### config.mk
export PLATFORM = asap7
export DESIGN_NAME = uart_tx_arbiter
export DESIGN_NICKNAME = d
export VERILOG_FILES = /design/src/rtl/uart_tx_arbiter.sv
export SDC_FILE = /design/constraint.sdc
export NUM_CORES = 1
export LEC_CHECK = 0
export ABC_AREA = 1
export BUFFER_PORTS_ARGS = -buffer_cell BUFx2_ASAP7_75t_R
export CAP_MARGIN = 25
export CORE_MARGIN = 1.2
export CORE_UTILIZATION = 45
export CORNER = TC
export DETAILED_ROUTE_END_ITERATION = 12
export GPL_ROUTABILITY_DRIVEN = 1
export HOLD_SLACK_MARGIN = 6.0
export PLACE_DENSITY = 0.75
export SLEW_MARGIN = 25
export SYNTH_ARGS = -nofsm -noshare
export SYNTH_HDL_FRONTEND = slang
export SYNTH_SLANG_ARGS = --single-unit
export TNS_END_PERCENT = 50
### constraint.sdc
# times in ps, capacitances in fF
create_clock -name clk -period 320 [get_ports clk]
set_input_delay 64 -clock clk [delete_from_list [all_inputs] [get_ports clk]]
set_output_delay 64 -clock clk [all_outputs]
set_load 10 [all_outputs]
### src/rtl/uart_tx_arbiter.sv
// -----------------------------------------------------------------------------
// uart_tx_arbiter
//   Shares one UART transmitter between NUM_REQ byte-stream requesters.
//   Round-robin grant at message granularity: the granted requester keeps the
//   transmitter until it sends a byte flagged last, so messages never
//   interleave. Arbitration takes one cycle in IDLE; each byte then goes
//   ISSUE -> WAIT_BUSY -> WAIT_DONE.
//
//   Optional macro UART_ARB_TIMEOUT_EN: revoke a lock whose holder has left
//   req_valid low for LOCK_TIMEOUT idle cycles in ISSUE (pulses timeout_evt).
//   Without it timeout_evt is tied 0 and a lock is held until req_last.
//
// Ports
//   clk, reset     system clock, synchronous active-high reset
//   req_valid      per requester: a byte is offered on req_data[8i+:8]
//   req_last       per requester: the offered byte ends its message
//   req_data       packed request bytes
//   req_ready      one-hot pulse: requester's byte consumed this cycle
//   uart_tx_en     one-cycle send strobe to uart_tx
//   uart_tx_data   byte to send, valid with uart_tx_en
//   uart_tx_busy   transmitter busy
//   grant_valid    a requester holds the lock
//   grant_id       index of the lock holder
//   timeout_evt    one-cycle pulse on lock revocation
// -----------------------------------------------------------------------------
module uart_tx_arbiter #(
  parameter int NUM_REQ      = 4,
  parameter int ID_W         = 2,
  parameter int LOCK_TIMEOUT = 1000000
) (
  input  logic                 clk,
  input  logic                 reset,
  input  logic [NUM_REQ-1:0]   req_valid,
  input  logic [NUM_REQ-1:0]   req_last,
  input  logic [8*NUM_REQ-1:0] req_data,
  output logic [NUM_REQ-1:0]   req_ready,
  output logic                 uart_tx_en,
  output logic [7:0]           uart_tx_data,
  input  logic                 uart_tx_busy,
  output logic                 grant_valid,
  output logic [ID_W-1:0]      grant_id,
  output logic                 timeout_evt
);

  typedef enum logic [1:0] {
    IDLE      = 2'd0,
    ISSUE     = 2'd1,
    WAIT_BUSY = 2'd2,
    WAIT_DONE = 2'd3
  } state_t;

  state_t            state_q, state_d;
  logic [ID_W-1:0]   rr_ptr_q, rr_ptr_d;
  logic [ID_W-1:0]   grant_id_q, grant_id_d;
  logic              grant_valid_q, grant_valid_d;
  logic              last_flag_q, last_flag_d;

  logic              pick_found;
  logic [ID_W-1:0]   pick_id;
  logic [ID_W-1:0]   cand;
  logic              issue;
  logic              to_hit;

  // Round-robin search starting just after rr_ptr. Iterating from the farthest
  // candidate down lets the nearest valid requester overwrite earlier hits.
  // NOTE: every combinational output gets a default before any branch, so no
  // path leaves a signal unassigned and no latch is inferred.
  always_comb begin
    pick_found = 1'b0;
    pick_id    = '0;
    cand       = '0;
    for (int k = NUM_REQ; k >= 1; k--) begin
      cand = ID_W'((int'(rr_ptr_q) + k) % NUM_REQ);
      if (req_valid[cand]) begin
        pick_found = 1'b1;
        pick_id    = cand;
      end
    end
  end

  // A byte is handed over only when the transmitter is idle and the holder
  // is offering one; reset masks it so outputs are quiet during reset.
  assign issue = (state_q == ISSUE) && !reset && !uart_tx_busy &&
                 req_valid[grant_id_q];

`ifdef UART_ARB_TIMEOUT_EN
  localparam int TO_W = $clog2(LOCK_TIMEOUT + 1);
  logic [TO_W-1:0] to_cnt_q, to_cnt_d;

  assign to_hit = (state_q == ISSUE) && !reset && (to_cnt_q == TO_W'(LOCK_TIMEOUT));

  // Counts only idle ISSUE cycles; holds while the transmitter is busy and
  // clears on any issue or once ISSUE is left.
  always_comb begin
    to_cnt_d = '0;
    if (state_q == ISSUE && !issue && !to_hit) begin
      if (uart_tx_busy) to_cnt_d = to_cnt_q;
      else              to_cnt_d = to_cnt_q + TO_W'(1);
    end
  end

  always_ff @(posedge clk) begin
    if (reset) to_cnt_q <= '0;
    else       to_cnt_q <= to_cnt_d;
  end
`else
  assign to_hit = 1'b0;
`endif

  always_comb begin
    state_d       = state_q;
    rr_ptr_d      = rr_ptr_q;
    grant_id_d    = grant_id_q;
    grant_valid_d = grant_valid_q;
    last_flag_d   = last_flag_q;
    uart_tx_en    = 1'b0;
    uart_tx_data  = '0;
    req_ready     = '0;

    unique case (state_q)
      IDLE: begin
        if (pick_found) begin
          grant_id_d    = pick_id;
          grant_valid_d = 1'b1;
          state_d       = ISSUE;
        end
      end
      ISSUE: begin
        if (issue) begin
          uart_tx_en            = 1'b1;
          uart_tx_data          = req_data[8*grant_id_q +: 8];
          req_ready[grant_id_q] = 1'b1;
          last_flag_d           = req_last[grant_id_q];
          state_d               = WAIT_BUSY;
        end else if (to_hit) begin
          rr_ptr_d      = grant_id_q;
          grant_valid_d = 1'b0;
          state_d       = IDLE;
        end
      end
      WAIT_BUSY: begin
        if (uart_tx_busy) state_d = WAIT_DONE;
      end
      WAIT_DONE: begin
        if (!uart_tx_busy) begin
          if (last_flag_q) begin
            rr_ptr_d      = grant_id_q;
            grant_valid_d = 1'b0;
            state_d       = IDLE;
          end else begin
            state_d = ISSUE;
          end
        end
      end
      default: state_d = IDLE;
    endcase
  end

  // NOTE: sequential state uses non-blocking assignments so every register
  // samples its pre-edge value, independent of statement order.
  always_ff @(posedge clk) begin
    if (reset) begin
      state_q       <= IDLE;
      rr_ptr_q      <= ID_W'(NUM_REQ - 1);
      grant_id_q    <= '0;
      grant_valid_q <= 1'b0;
      last_flag_q   <= 1'b0;
    end else begin
      state_q       <= state_d;
      rr_ptr_q      <= rr_ptr_d;
      grant_id_q    <= grant_id_d;
      grant_valid_q <= grant_valid_d;
      last_flag_q   <= last_flag_d;
    end
  end

  assign grant_valid = grant_valid_q;
  assign grant_id    = grant_id_q;
  assign timeout_evt = to_hit;

endmodule

==> results of run 1 <==
stage by stage:
stage | setup TNS, ps | setup slack [ps] | cells | power (mW)
after floorplan | 0 | 7.058 | 160 | 0.1797
after global placement | 0 | 5.038 | 271 | 0.2161
after detailed placement | 0 | 1.074 | 271 | 0.2170
after CTS | 0 | 0.2539 | 280 | 0.2545
after global routing | -126.3 | -13.48 | 284 | 0.2775
final | -11.40 | -2.650 | 284 | 0.2662
layout make-up:
class                      count  area (µm²)
multi-input combinational    127       13.75
fill                         198       10.56
timing repair buffer          81       7.377
sequential                     8       2.347
tap                           44       1.283
inverter                      20      0.9914
clock buffer                   3      0.2187
tie                            1     0.04374
metal layers:
layer  vias up  part of all wire, %
M6           0                    0
M1         701                    -
M3         109                   46
M7           -                    0
M5           0                  5.7
M2         855                   38
M4          38                   10
flip-flops by register name, indices dropped and copies added, names as in the netlist:
signal / count
grant_id: 2
grant_valid: 1
last_flag_q: 1
rr_ptr_q: 2
state_q: 2
repair_timing:
item	4_1_cts	5_1_grt
cloned	0	2
resized for setup	35	13
setup buffers	6	2
pin swaps	1	3
setup endpoints to repair	13	13
worst max-delay path: stages (launching register included):
cell and delay [ps]:
DFFHQNx2 68, BUFx6f 27, BUFx4f 24, AND2x4 23, AO22x1 28, OA21x2 26, BUFx6f 23
kinds of logic (layout without fill, tap and decap cells):
family          count (synthesis)  after routing  synth area share [%]
other cells                     1              1                0.2525
compound gates                 59             59                 40.24
buf+inv                        26            104                 10.61
simple gates                   65             67                 34.43
xor+xnor                        1              1                 1.010
flops                           8              8                 13.47
placed cells by master, fill, tap and decap left out, drive strengths merged, types with 2 or more instances in the layout:
master	count
AO21	8
OA21	8
OR3	3
BUF	84
NAND3	2
OAI21	13
AND3	2
AND2	8
AO22	19
DFFHQN	8
NOR2	20
NAND2	30
AOI21	9
INV	20
how the worst max path moves through the flow:
stage	slack [ps]	cells past startpoint	to
global placement	5	8	req_ready[2]
finish	-3	6	uart_tx_data[7]
detailed placement	1	8	req_ready[0]
global route	-13	8	uart_tx_data[6]
floorplan	7	6	uart_tx_data[0]
CTS	0.3	6	uart_tx_data[7]
report_power, final:
part / switching, mW / internal (mW)
logic: 0.110 / 0.0892
clock network: 0.00948 / 0.00957
registers: 0.00529 / 0.0428
total: 0.125 / 0.142
==> reports/summary.txt, run 1 <==
worst skew pair latency: 37 ps
Final Wtd Congestion: 0.5425
failing checks: negative setup slack
Syn Std Cell Area: 17.32 µm²
TritonCTS Buffers: 3
Max Transition Viols Final: 0
r2r startpoint: grant_id[0]$_SDFFE_PP0P_
Max Clock Freq: 3099 MHz
# DRC: 0
post-route cell area: 26.01 µm²
FF-to-FF setup slack: 57 ps
die height: 8.604 µm
hold buffer count at CTS: 0
Ys Warns: 1
Max-slew headroom: 83.44%
hold endpoint: state_q[0]$_SDFFE_PP0P_
vias in the first global route: 1622
Area after DPL: 23.34 µm²
final worst path period need: 322.7 ps
ys flop type: DFFHQNx1
Clock Root Buffer: BUFx2
M3 track demand over resource: 13.66%
dominant cell type by area after synthesis: NAND2x1
top post-synthesis cells by area: NAND2x1 15%, AO22x1 14%, DFFHQNx1 13%, OAI21x1 8.8%, NOR2x1 8.6%
register area share after synthesis: 13.47%
arrival time worst endpoint: 259 ps
CP startpoint: grant_id[0]$_SDFFE_PP0P_
Finish-stage setup viols: 6
Final Hold Viols: 0
Final nets: 285
vias per cell: 5.996
Core ar.: 36.57 µm²
worst-case reg-to-reg path depth: 11
hold slack: 58.14 ps
Total GRT Usage: 7.413%
Mapped Nets: 203
Crit Path Category: reg2out
post-synth cell types: 26
H-tree depth: 1
GR M2 Demand/Resource: 16.94%
Reg-to-Reg End: state_q[0]$_SDFFE_PP0P_
Area growth syn-to-layout: 50.17%
clk_skew: 1.608 ps
post-route setup slack: -2.650 ps
DRT Pass-1 Iters: 2
PwrDens: 10240 mW/mm²
Vias: 1703
final antenna-violating net count: 0
status: finished with violations
row count: 22
largest net degree at the start of global routing: 17
Initial DRC Count: 19
HPWL after DPL: 355.2 µm
post-synthesis cell count: 160
Bufs on Longest Clock Path: 2
Layout Utilization: 71.13%
wire per inst: 1.609 µm
Clock transition at path regs: 15 ps
Ports: 60
CP endpoint kind: output pin
Clock Sinks: 8
CP Max Fanout: 5
Remaining Overflow, GRT: 0
asr flop ratio synth: 0%
critical path launch point type: flop
Max-Cap Viols: 0
Hold/Removal Path Class: in2reg
hold path cells: 3
Most Crowded Layer GR: M2
Worst-Margin Slew: 53.00 ps
top cells by instance count after synthesis: 30 x NAND2x1, 19 x AO22x1, 17 x NOR2x1
M3 WL post-DR: 210 µm
WL M2: 174 µm
mean post-synth cell area: 0.1083 µm²
global-route wire length before repair: 734 µm
Die Wd: 8.604 µm
critical hold path startpoint: reset
M4 usage: 2.505%
Die ar.: 74.03 µm²
DRT Wirelength: 457 µm
Lkg Pwr: 26.17 nW
I/O Buffers: 58
worst vdd rail ir drop: 3545 µV
crit share post-route: 100.8%
CTS tree: built
Antenna diodes: 0
flops & latches, synth: 8
post-synth top area share: 15.15%
share of cells above drive strength 1: 48.33%
critical path required time: 256 ps
DR WL M4: 46 µm
most frequent cell after synthesis: NAND2x1
Initial Util: 47.37%
unrepaired setup endpoints after global routing: yes
(Power assumes the default switching activity.)
==> inputs of run 2 (changes only) <==
--- a/config.mk
+++ b/config.mk
@@ -5,7 +5,7 @@
 export SDC_FILE = /design/constraint.sdc
 export NUM_CORES = 1
 export LEC_CHECK = 0
-export ABC_AREA = 1
+export ABC_AREA = 0
 export BUFFER_PORTS_ARGS = -buffer_cell BUFx2_ASAP7_75t_R
 export CAP_MARGIN = 25
 export CORE_MARGIN = 1.2
@@ -14,7 +14,7 @@
 export DETAILED_ROUTE_END_ITERATION = 12
 export GPL_ROUTABILITY_DRIVEN = 1
 export HOLD_SLACK_MARGIN = 6.0
-export PLACE_DENSITY = 0.75
+export PLACE_DENSITY = 0.79
 export SLEW_MARGIN = 25
 export SYNTH_ARGS = -nofsm -noshare
 export SYNTH_HDL_FRONTEND = slang
==> constraint.sdc (replaced) <==
# times in ps, capacitances in fF
create_clock -name clk -period 300 [get_ports clk]
set_input_delay 60 -clock clk [delete_from_list [all_inputs] [get_ports clk]]
set_output_delay 60 -clock clk [all_outputs]
set_load 10 [all_outputs]
==> reports/summary.txt, run 2 <==
Reg power frac: 26.2% (+8.1 points)
Total GRT Usage: 7.599% (+0.19 points)
I/O Buffers: 58 (unchanged)
critical path required time: 240 ps (-16 ps)
Max Transition Viols Final: 0 (unchanged)
Mapped Nets: 179 (-12%)
Max-slew headroom: 84.09% (+0.65 points)
most frequent cells in the layout: 48 x BUFx2, 24 x AO21x1, 18 x AND2x2
Worst-Margin Slew: 50.91 ps (-2.088 ps)
commonest non-fill, non-tap cell in the layout: BUFx2
Area growth syn-to-layout: 59.37%
Sw Share: 37.17% (-9.6 points)
post-route insts no fill: 245 (-14%)
Final nets: 250 (-12%)
top cells by instance count after synthesis: 24 x AO21x1, 18 x AND2x2, 13 x INVx1, 13 x OA211x2, 9 x OR2x2
CP cell instances: BUFx6f -> NAND2x2 -> OA211x2 -> AOI211x1 -> BUFx6f -> OA211x2 -> BUFx6f
dominant cell type by area after synthesis: DFFHQNx1
Fill cells: 149 (-25%)
PwrDens: 6039 mW/mm² (-41%)
top post-synthesis cells by area: DFFHQNx1 17%, AO21x1 15%, AND2x2 11%, OA211x2 11%, OR2x2 5.6%
H-tree depth: 1 (unchanged)
Antenna diodes: 0 (unchanged)
worst skew pair latency: 37 ps (about the same)
vias per cell: 6.020 (+0.40%)
HPWL after DPL: 337.1 µm (-5.1%)
critical path launch point type: flop
Core ar.: 29.74 µm² (-19%)
global-route wire length before repair: 664 µm (-9.5%)
Max Clock Freq: 3036 MHz
Max-Cap Viols: 0 (unchanged)
Die Wd: 7.991 µm (-7.1%)
Remaining Overflow, GRT: 0 (unchanged)
asr flop ratio synth: 0% (unchanged)
DRT Wirelength: 402 µm (-12%)
Ports: 60 (unchanged)
post-route setup slack: -29.34 ps (-26.69 ps)
Crit Path Category: reg2out
Clock Sinks: 8 (unchanged)
flops & latches, synth: 8 (unchanged)
Design Power: 0.1354 mW (-49%)
Gate power share: 58.8% (-16 points)
Internal: 0.08506 mW (-40%)
Clock Root Buffer: BUFx2
CTS tree: built
dpl cells: 241 (-11%)
Final Wtd Congestion: 0.5090 (-6.2%)
final worst path period need: 329.3 ps
final antenna-violating net count: 0 (unchanged)
unrepaired setup endpoints after global routing: yes
Ys Warns: 1 (unchanged)
Initial Util: 47.31% (-0.063 points)
CP max stage cell: DFFHQNx1
status: finished with violations
die height: 7.991 µm (-7.1%)
Initial DRC Count: 20 (+1)
post-synthesis cell count: 136 (-15%)
vias in the first global route: 1520 (-6.3%)
TritonCTS Buffers: 3 (unchanged)
largest net degree at the start of global routing: 15 (-2)
CP dominant cell by count: BUFx6f
crit share post-route: 109.8%
arrival time worst endpoint: 269 ps (+11 ps)
ys flop type: DFFHQNx1
Switch Pwr: 0.05034 mW (-60%)
Finish-stage setup viols: 13 (+7)
mean post-synth cell area: 0.1035 µm² (-4.4%)
Final Hold Viols: 0 (unchanged)
most frequent cell after synthesis: AO21x1
CP max stage delay: 57 ps (-12 ps)
CP Max Fanout: 14 (+9)
wire per inst: 1.641 µm (+2.0%)
row count: 20 (-9.1%)
worst vdd rail ir drop: 4515 µV (+27%)
Syn Std Cell Area: 14.07 µm² (-19%)
Clock power frac: 15.0% (+7.8 points)
DRT Pass-1 Iters: 4 (+2)
Hold/Removal Path Class: in2reg
# DRC: 0 (unchanged)
Vias: 1475 (-13%)
post-synth top area share: 16.58% (+1.4 points)
register area share after synthesis: 16.58% (+3.1 points)
CP endpoint kind: output pin
Lkg Pwr: 25.15 nW (-3.9%)
share of cells above drive strength 1: 65.85% (+18 points)
Clock transition at path regs: 15 ps (about the same)
Bufs on Longest Clock Path: 2 (unchanged)
post-synth cell types: 26 (unchanged)
Die ar.: 63.86 µm² (-14%)
clk_skew: 1.675 ps (+0.06722 ps)
failing checks: negative setup slack
## run 2: cell types whose count changed after synthesis, moves of 8 or more
cell     previous run  this run
AO21x1              7        24
AND2x2              7        18
NAND2x1            30         7
NOR2x1             17         5
OR2x2               1         9
OAI21x1            13         1
OA211x2             0        13
AO22x1             19         0
## run 2: path summary, 6_finish.rpt
kind / start / end / slack (ps) / depth (start not counted)
min reg2reg: grant_valid$_SDFFE_PP0P_ / grant_valid$_SDFFE_PP0P_ / 71 / 2
max: grant_id[0]$_SDFFE_PP0P_ / uart_tx_data[0] / -29 / 7
min: reset / state_q[0]$_SDFFE_PP0P_ / 57 / 3
max reg2reg: grant_id[0]$_SDFFE_PP0P_ / state_q[0]$_SDFFE_PP0P_ / 56 / 8
## run 2: layer usage
| metal | share of wire, % | global-route usage (%) | wire, µm |
|---|---|---|---|
| M4 | 17 | 5.500 | 67 |
| M6 | 0 | 0 | 0 |
| M3 | 45 | 15.04 | 180 |
| M5 | 5.2 | 2.753 | 21 |
| M7 | 0 | 0 | 0 |
| M2 | 33 | 13.91 | 132 |
## run 2: worst max-delay path, delay by kind of cell (launching register included)
family | cells | cell delay, ps
AO/OA/AOI/OAI | 3 | 80
buffers and inverters | 3 | 78
flip-flops | 1 | 57
AND/OR/NAND/NOR | 1 | 11
## run 2: area by class of cell
| cell class | count | area, µm² | share of cell area (%) |
|---|---|---|---|
| repair buffers | 76 | 7.392 | 32.96 |
| multi-input cells | 103 | 10.60 | 47.27 |
| clock buffers | 3 | 0.2187 | 0.9753 |
| tie cells | 1 | 0.04374 | 0.1951 |
| flip-flops and latches | 8 | 2.333 | 10.40 |
| well taps | 40 | 1.166 | 5.202 |
| inverters | 14 | 0.6707 | 2.991 |
## run 2: stage by stage
step	cell area (µm²)	setup WS (ps)	hold slack, ps	setup TNS, ps	util (%)
finish	22.42	-29.34	57.00	-347.1	75.39
global route	22.42	-37.11	56.67	-449.0	75.39
CTS	22.37	-28.52	56.40	-331.3	75.20
detailed placement	20.63	1.809	70.62	0	69.36
global placement	20.63	3.106	70.17	0	69.36
floorplan	14.57	-10.45	67.89	-49.07	-
## run 2: logic make-up after synthesis
logic type / synth area share, %
xor gates and xnor gates: 1.140
DFF: 16.58
and+or+nand+nor: 33.37
other: 0.3109
buffers and inverters: 11.09
AOI/OAI and AO/OA: 37.51
## run 2: power by group through the flow
stage	logic [mW]	registers (mW)	clock network, mW
after global placement	0.0741	0.0364	0
final	0.0796	0.0355	0.0204
after floorplan	0.0543	0.0366	0
after CTS	0.0791	0.0355	0.0207
after global routing	0.0828	0.0356	0.0218
after detailed placement	0.0751	0.0364	0
## run 2: what timing repair did
item,in CTS,in global routing
hold buffers,0,0
endpoints found under the setup margin,13,13
gates resized for setup,44,1
pin swaps,3,3
setup buffers,1,0
==> inputs of run 3 (changes only) <==
--- a/config.mk
+++ b/config.mk
@@ -11,6 +11,7 @@
 export CORE_MARGIN = 1.2
 export CORE_UTILIZATION = 45
 export CORNER = TC
+export CTS_CLUSTER_SIZE = 40
 export DETAILED_ROUTE_END_ITERATION = 12
 export GPL_ROUTABILITY_DRIVEN = 1
 export HOLD_SLACK_MARGIN = 6.0
@@ -19,4 +20,4 @@
 export SYNTH_ARGS = -nofsm -noshare
 export SYNTH_HDL_FRONTEND = slang
 export SYNTH_SLANG_ARGS = --single-unit
-export TNS_END_PERCENT = 50
+export TNS_END_PERCENT = 5
==> reports/summary.txt, run 3 (synthesis gave the netlist of run 2 again) <==
hold path cells: 3 (unchanged)
Total GRT Usage: 7.599% (unchanged)
clk_skew: 1.668 ps (-0.007270 ps)
CTS tree: built
Clock Sinks: 8 (unchanged)
setup TNS: -337.6 ps (+9.454 ps)
Lkg Pwr: 25.10 nW (-0.19%)
Remaining Overflow, GRT: 0 (unchanged)
worst-case reg-to-reg path depth: 8 (unchanged)
Max Transition Viols Final: 0 (unchanged)
H-tree depth: 1 (unchanged)
Bufs on Longest Clock Path: 2 (unchanged)
Max-Cap Viols: 0 (unchanged)
Max-slew headroom: 84.07% (about the same)
PwrDens: 6036 mW/mm² (about the same)
critical path launch point type: flop
Final nets: 250 (unchanged)
Final Hold Viols: 0 (unchanged)
vias per cell: 5.959 (-1.0%)
CP dominant cell by count: BUFx6f
Setup crit end: uart_tx_data[7]
CP Max Fanout: 10 (-4)
Core ar.: 29.74 µm² (unchanged)
CP startpoint: grant_id[0]$_SDFFE_PP0P_
CP cell instances: BUFx6f -> BUFx6f -> AND2x2 -> AO21x1 -> OR2x2 -> OA211x2 -> BUFx6f
Crit path depth: 7 (unchanged)
crit share post-route: 110.2% (+0.37 points)
HPWL after DPL: 337.1 µm (unchanged)
unrepaired setup endpoints after global routing: yes
Worst-Margin Slew: 50.96 ps (+0.04858 ps)
Die Wd: 7.991 µm (unchanged)
CP endpoint kind: output pin
vias in the first global route: 1518 (-0.13%)
r2r startpoint: grant_id[0]$_SDFFE_PP0P_
Final Wtd Congestion: 0.5090 (unchanged)
Reg-to-Reg End: state_q[0]$_SDFFE_PP0P_
arrival time worst endpoint: 270 ps (about the same)
Die ar.: 63.86 µm² (unchanged)
commonest non-fill, non-tap cell in the layout: BUFx2
global-route wire length before repair: 664 µm (unchanged)
DRT Pass-1 Iters: 3 (-1)
wire per inst: 1.637 µm (-0.25%)
# DRC: 0 (unchanged)
Design Power: 0.1350 mW (-0.31%)
largest net degree at the start of global routing: 15 (unchanged)
Initial Util: 47.31% (unchanged)
Hold/Removal Path Class: in2reg
worst skew pair latency: 37 ps (about the same)
Antenna diodes: 0 (unchanged)
die height: 7.991 µm (unchanged)
Initial DRC Count: 21 (+5.0%)
row count: 20 (unchanged)
final worst path period need: 330.5 ps (+1.118 ps)
Area growth syn-to-layout: 58.96%
Clock Root Buffer: BUFx2
post-route setup slack: -30.46 ps (-1.118 ps)
Crit Path Category: reg2out
most frequent cells in the layout: 48 x BUFx2, 24 x AO21x1, 18 x AND2x2
I/O Buffers: 58 (unchanged)
Clock transition at path regs: 15 ps (about the same)
Fill cells: 149 (unchanged)
WP buf/inv: 3 (unchanged)
final antenna-violating net count: 0 (unchanged)
hold slack: 57.29 ps (+0.2867 ps)
crit-path leading delay family: buffers and inverters
CP max stage delay: 57 ps (about the same)
Ports: 60 (unchanged)
failing checks: negative setup slack
DRT Wirelength: 401 µm (-0.25%)
critical path required time: 240 ps (about the same)
CP max stage cell: DFFHQNx1
Vias: 1460 (-1.0%)
Max Clock Freq: 3026 MHz (-0.34%)
share of cells above drive strength 1: 65.37% (-0.49 points)
FF-to-FF setup slack: 57 ps (about the same)
TritonCTS Buffers: 3 (unchanged)
status: finished with violations
worst vdd rail ir drop: 4509 µV (-0.13%)
Finish-stage setup viols: 13 (unchanged)
-- run 3: changes by cell type in the layout (fill, tap and decap cells not counted) --
cell,delta
NAND2x2,-1
NAND2x1,+1
-- run 3: power breakdown --
group	internal [mW]	total [mW]	switching, mW	leakage (nW)
clock	0.0102	0.0203	0.0101	0.205
combinational	0.0406	0.0792	0.0386	23.1
sequential	0.0342	0.0355	0.00132	1.78
-- run 3: per-stage QoR --
stage	instances	setup WS, ps	util [%]	instance area, µm²
final	245	-30.46	75.20	22.37
after global routing	245	-37.79	75.20	22.37
after CTS	245	-28.51	75.20	22.37
after detailed placement	241	1.809	69.36	20.63
after global placement	241	3.106	69.36	20.63
after floorplan	136	-10.45	-	14.57
-- run 3: cell type report --
type	instances	area, µm²	area share (%)
multi-input combinational	103	10.54	47.13
timing repair buffer	76	7.392	33.05
sequential	8	2.333	10.43
tap	40	1.166	5.215
inverter	14	0.6707	2.999
clock buffer	3	0.2187	0.9778
tie	1	0.04374	0.1956
-- run 3: worst min-delay path by stage --
stage | start | end | slack [ps]
after floorplan | grant_valid$_SDFFE_PP0P_ | grant_valid$_SDFFE_PP0P_ | 68
after global placement | grant_valid$_SDFFE_PP0P_ | grant_valid$_SDFFE_PP0P_ | 70
after detailed placement | grant_valid$_SDFFE_PP0P_ | grant_valid$_SDFFE_PP0P_ | 71
after CTS | reset | state_q[0]$_SDFFE_PP0P_ | 56
after global routing | reset | state_q[0]$_SDFFE_PP0P_ | 57
final | reset | state_q[0]$_SDFFE_PP0P_ | 57
-- run 3: worst min-delay path, stage by stage --
cell,delay [ps]
BUFx2,15
BUFx3,21
AOI211x1,11
-- run 3: routing by layer --
metal / wire, µm / vias to the layer above / share of wire, % / GRT usage, %
M7: 0 / - / 0 / 0
M6: 0 / 0 / 0 / 0
M5: 21 / 0 / 5.2 / 2.753
M4: 64 / 24 / 16 / 5.500
M3: 182 / 109 / 45 / 15.04
M2: 132 / 724 / 33 / 13.91
M1: - / 603 / - / -
-- run 3: what timing repair did --
action,CTS,global route
setup buffers,1,0
resized for setup,44,0
cloned,0,0
hold buffers,0,0
endpoints found under the setup margin,13,13
pin swaps,5,6
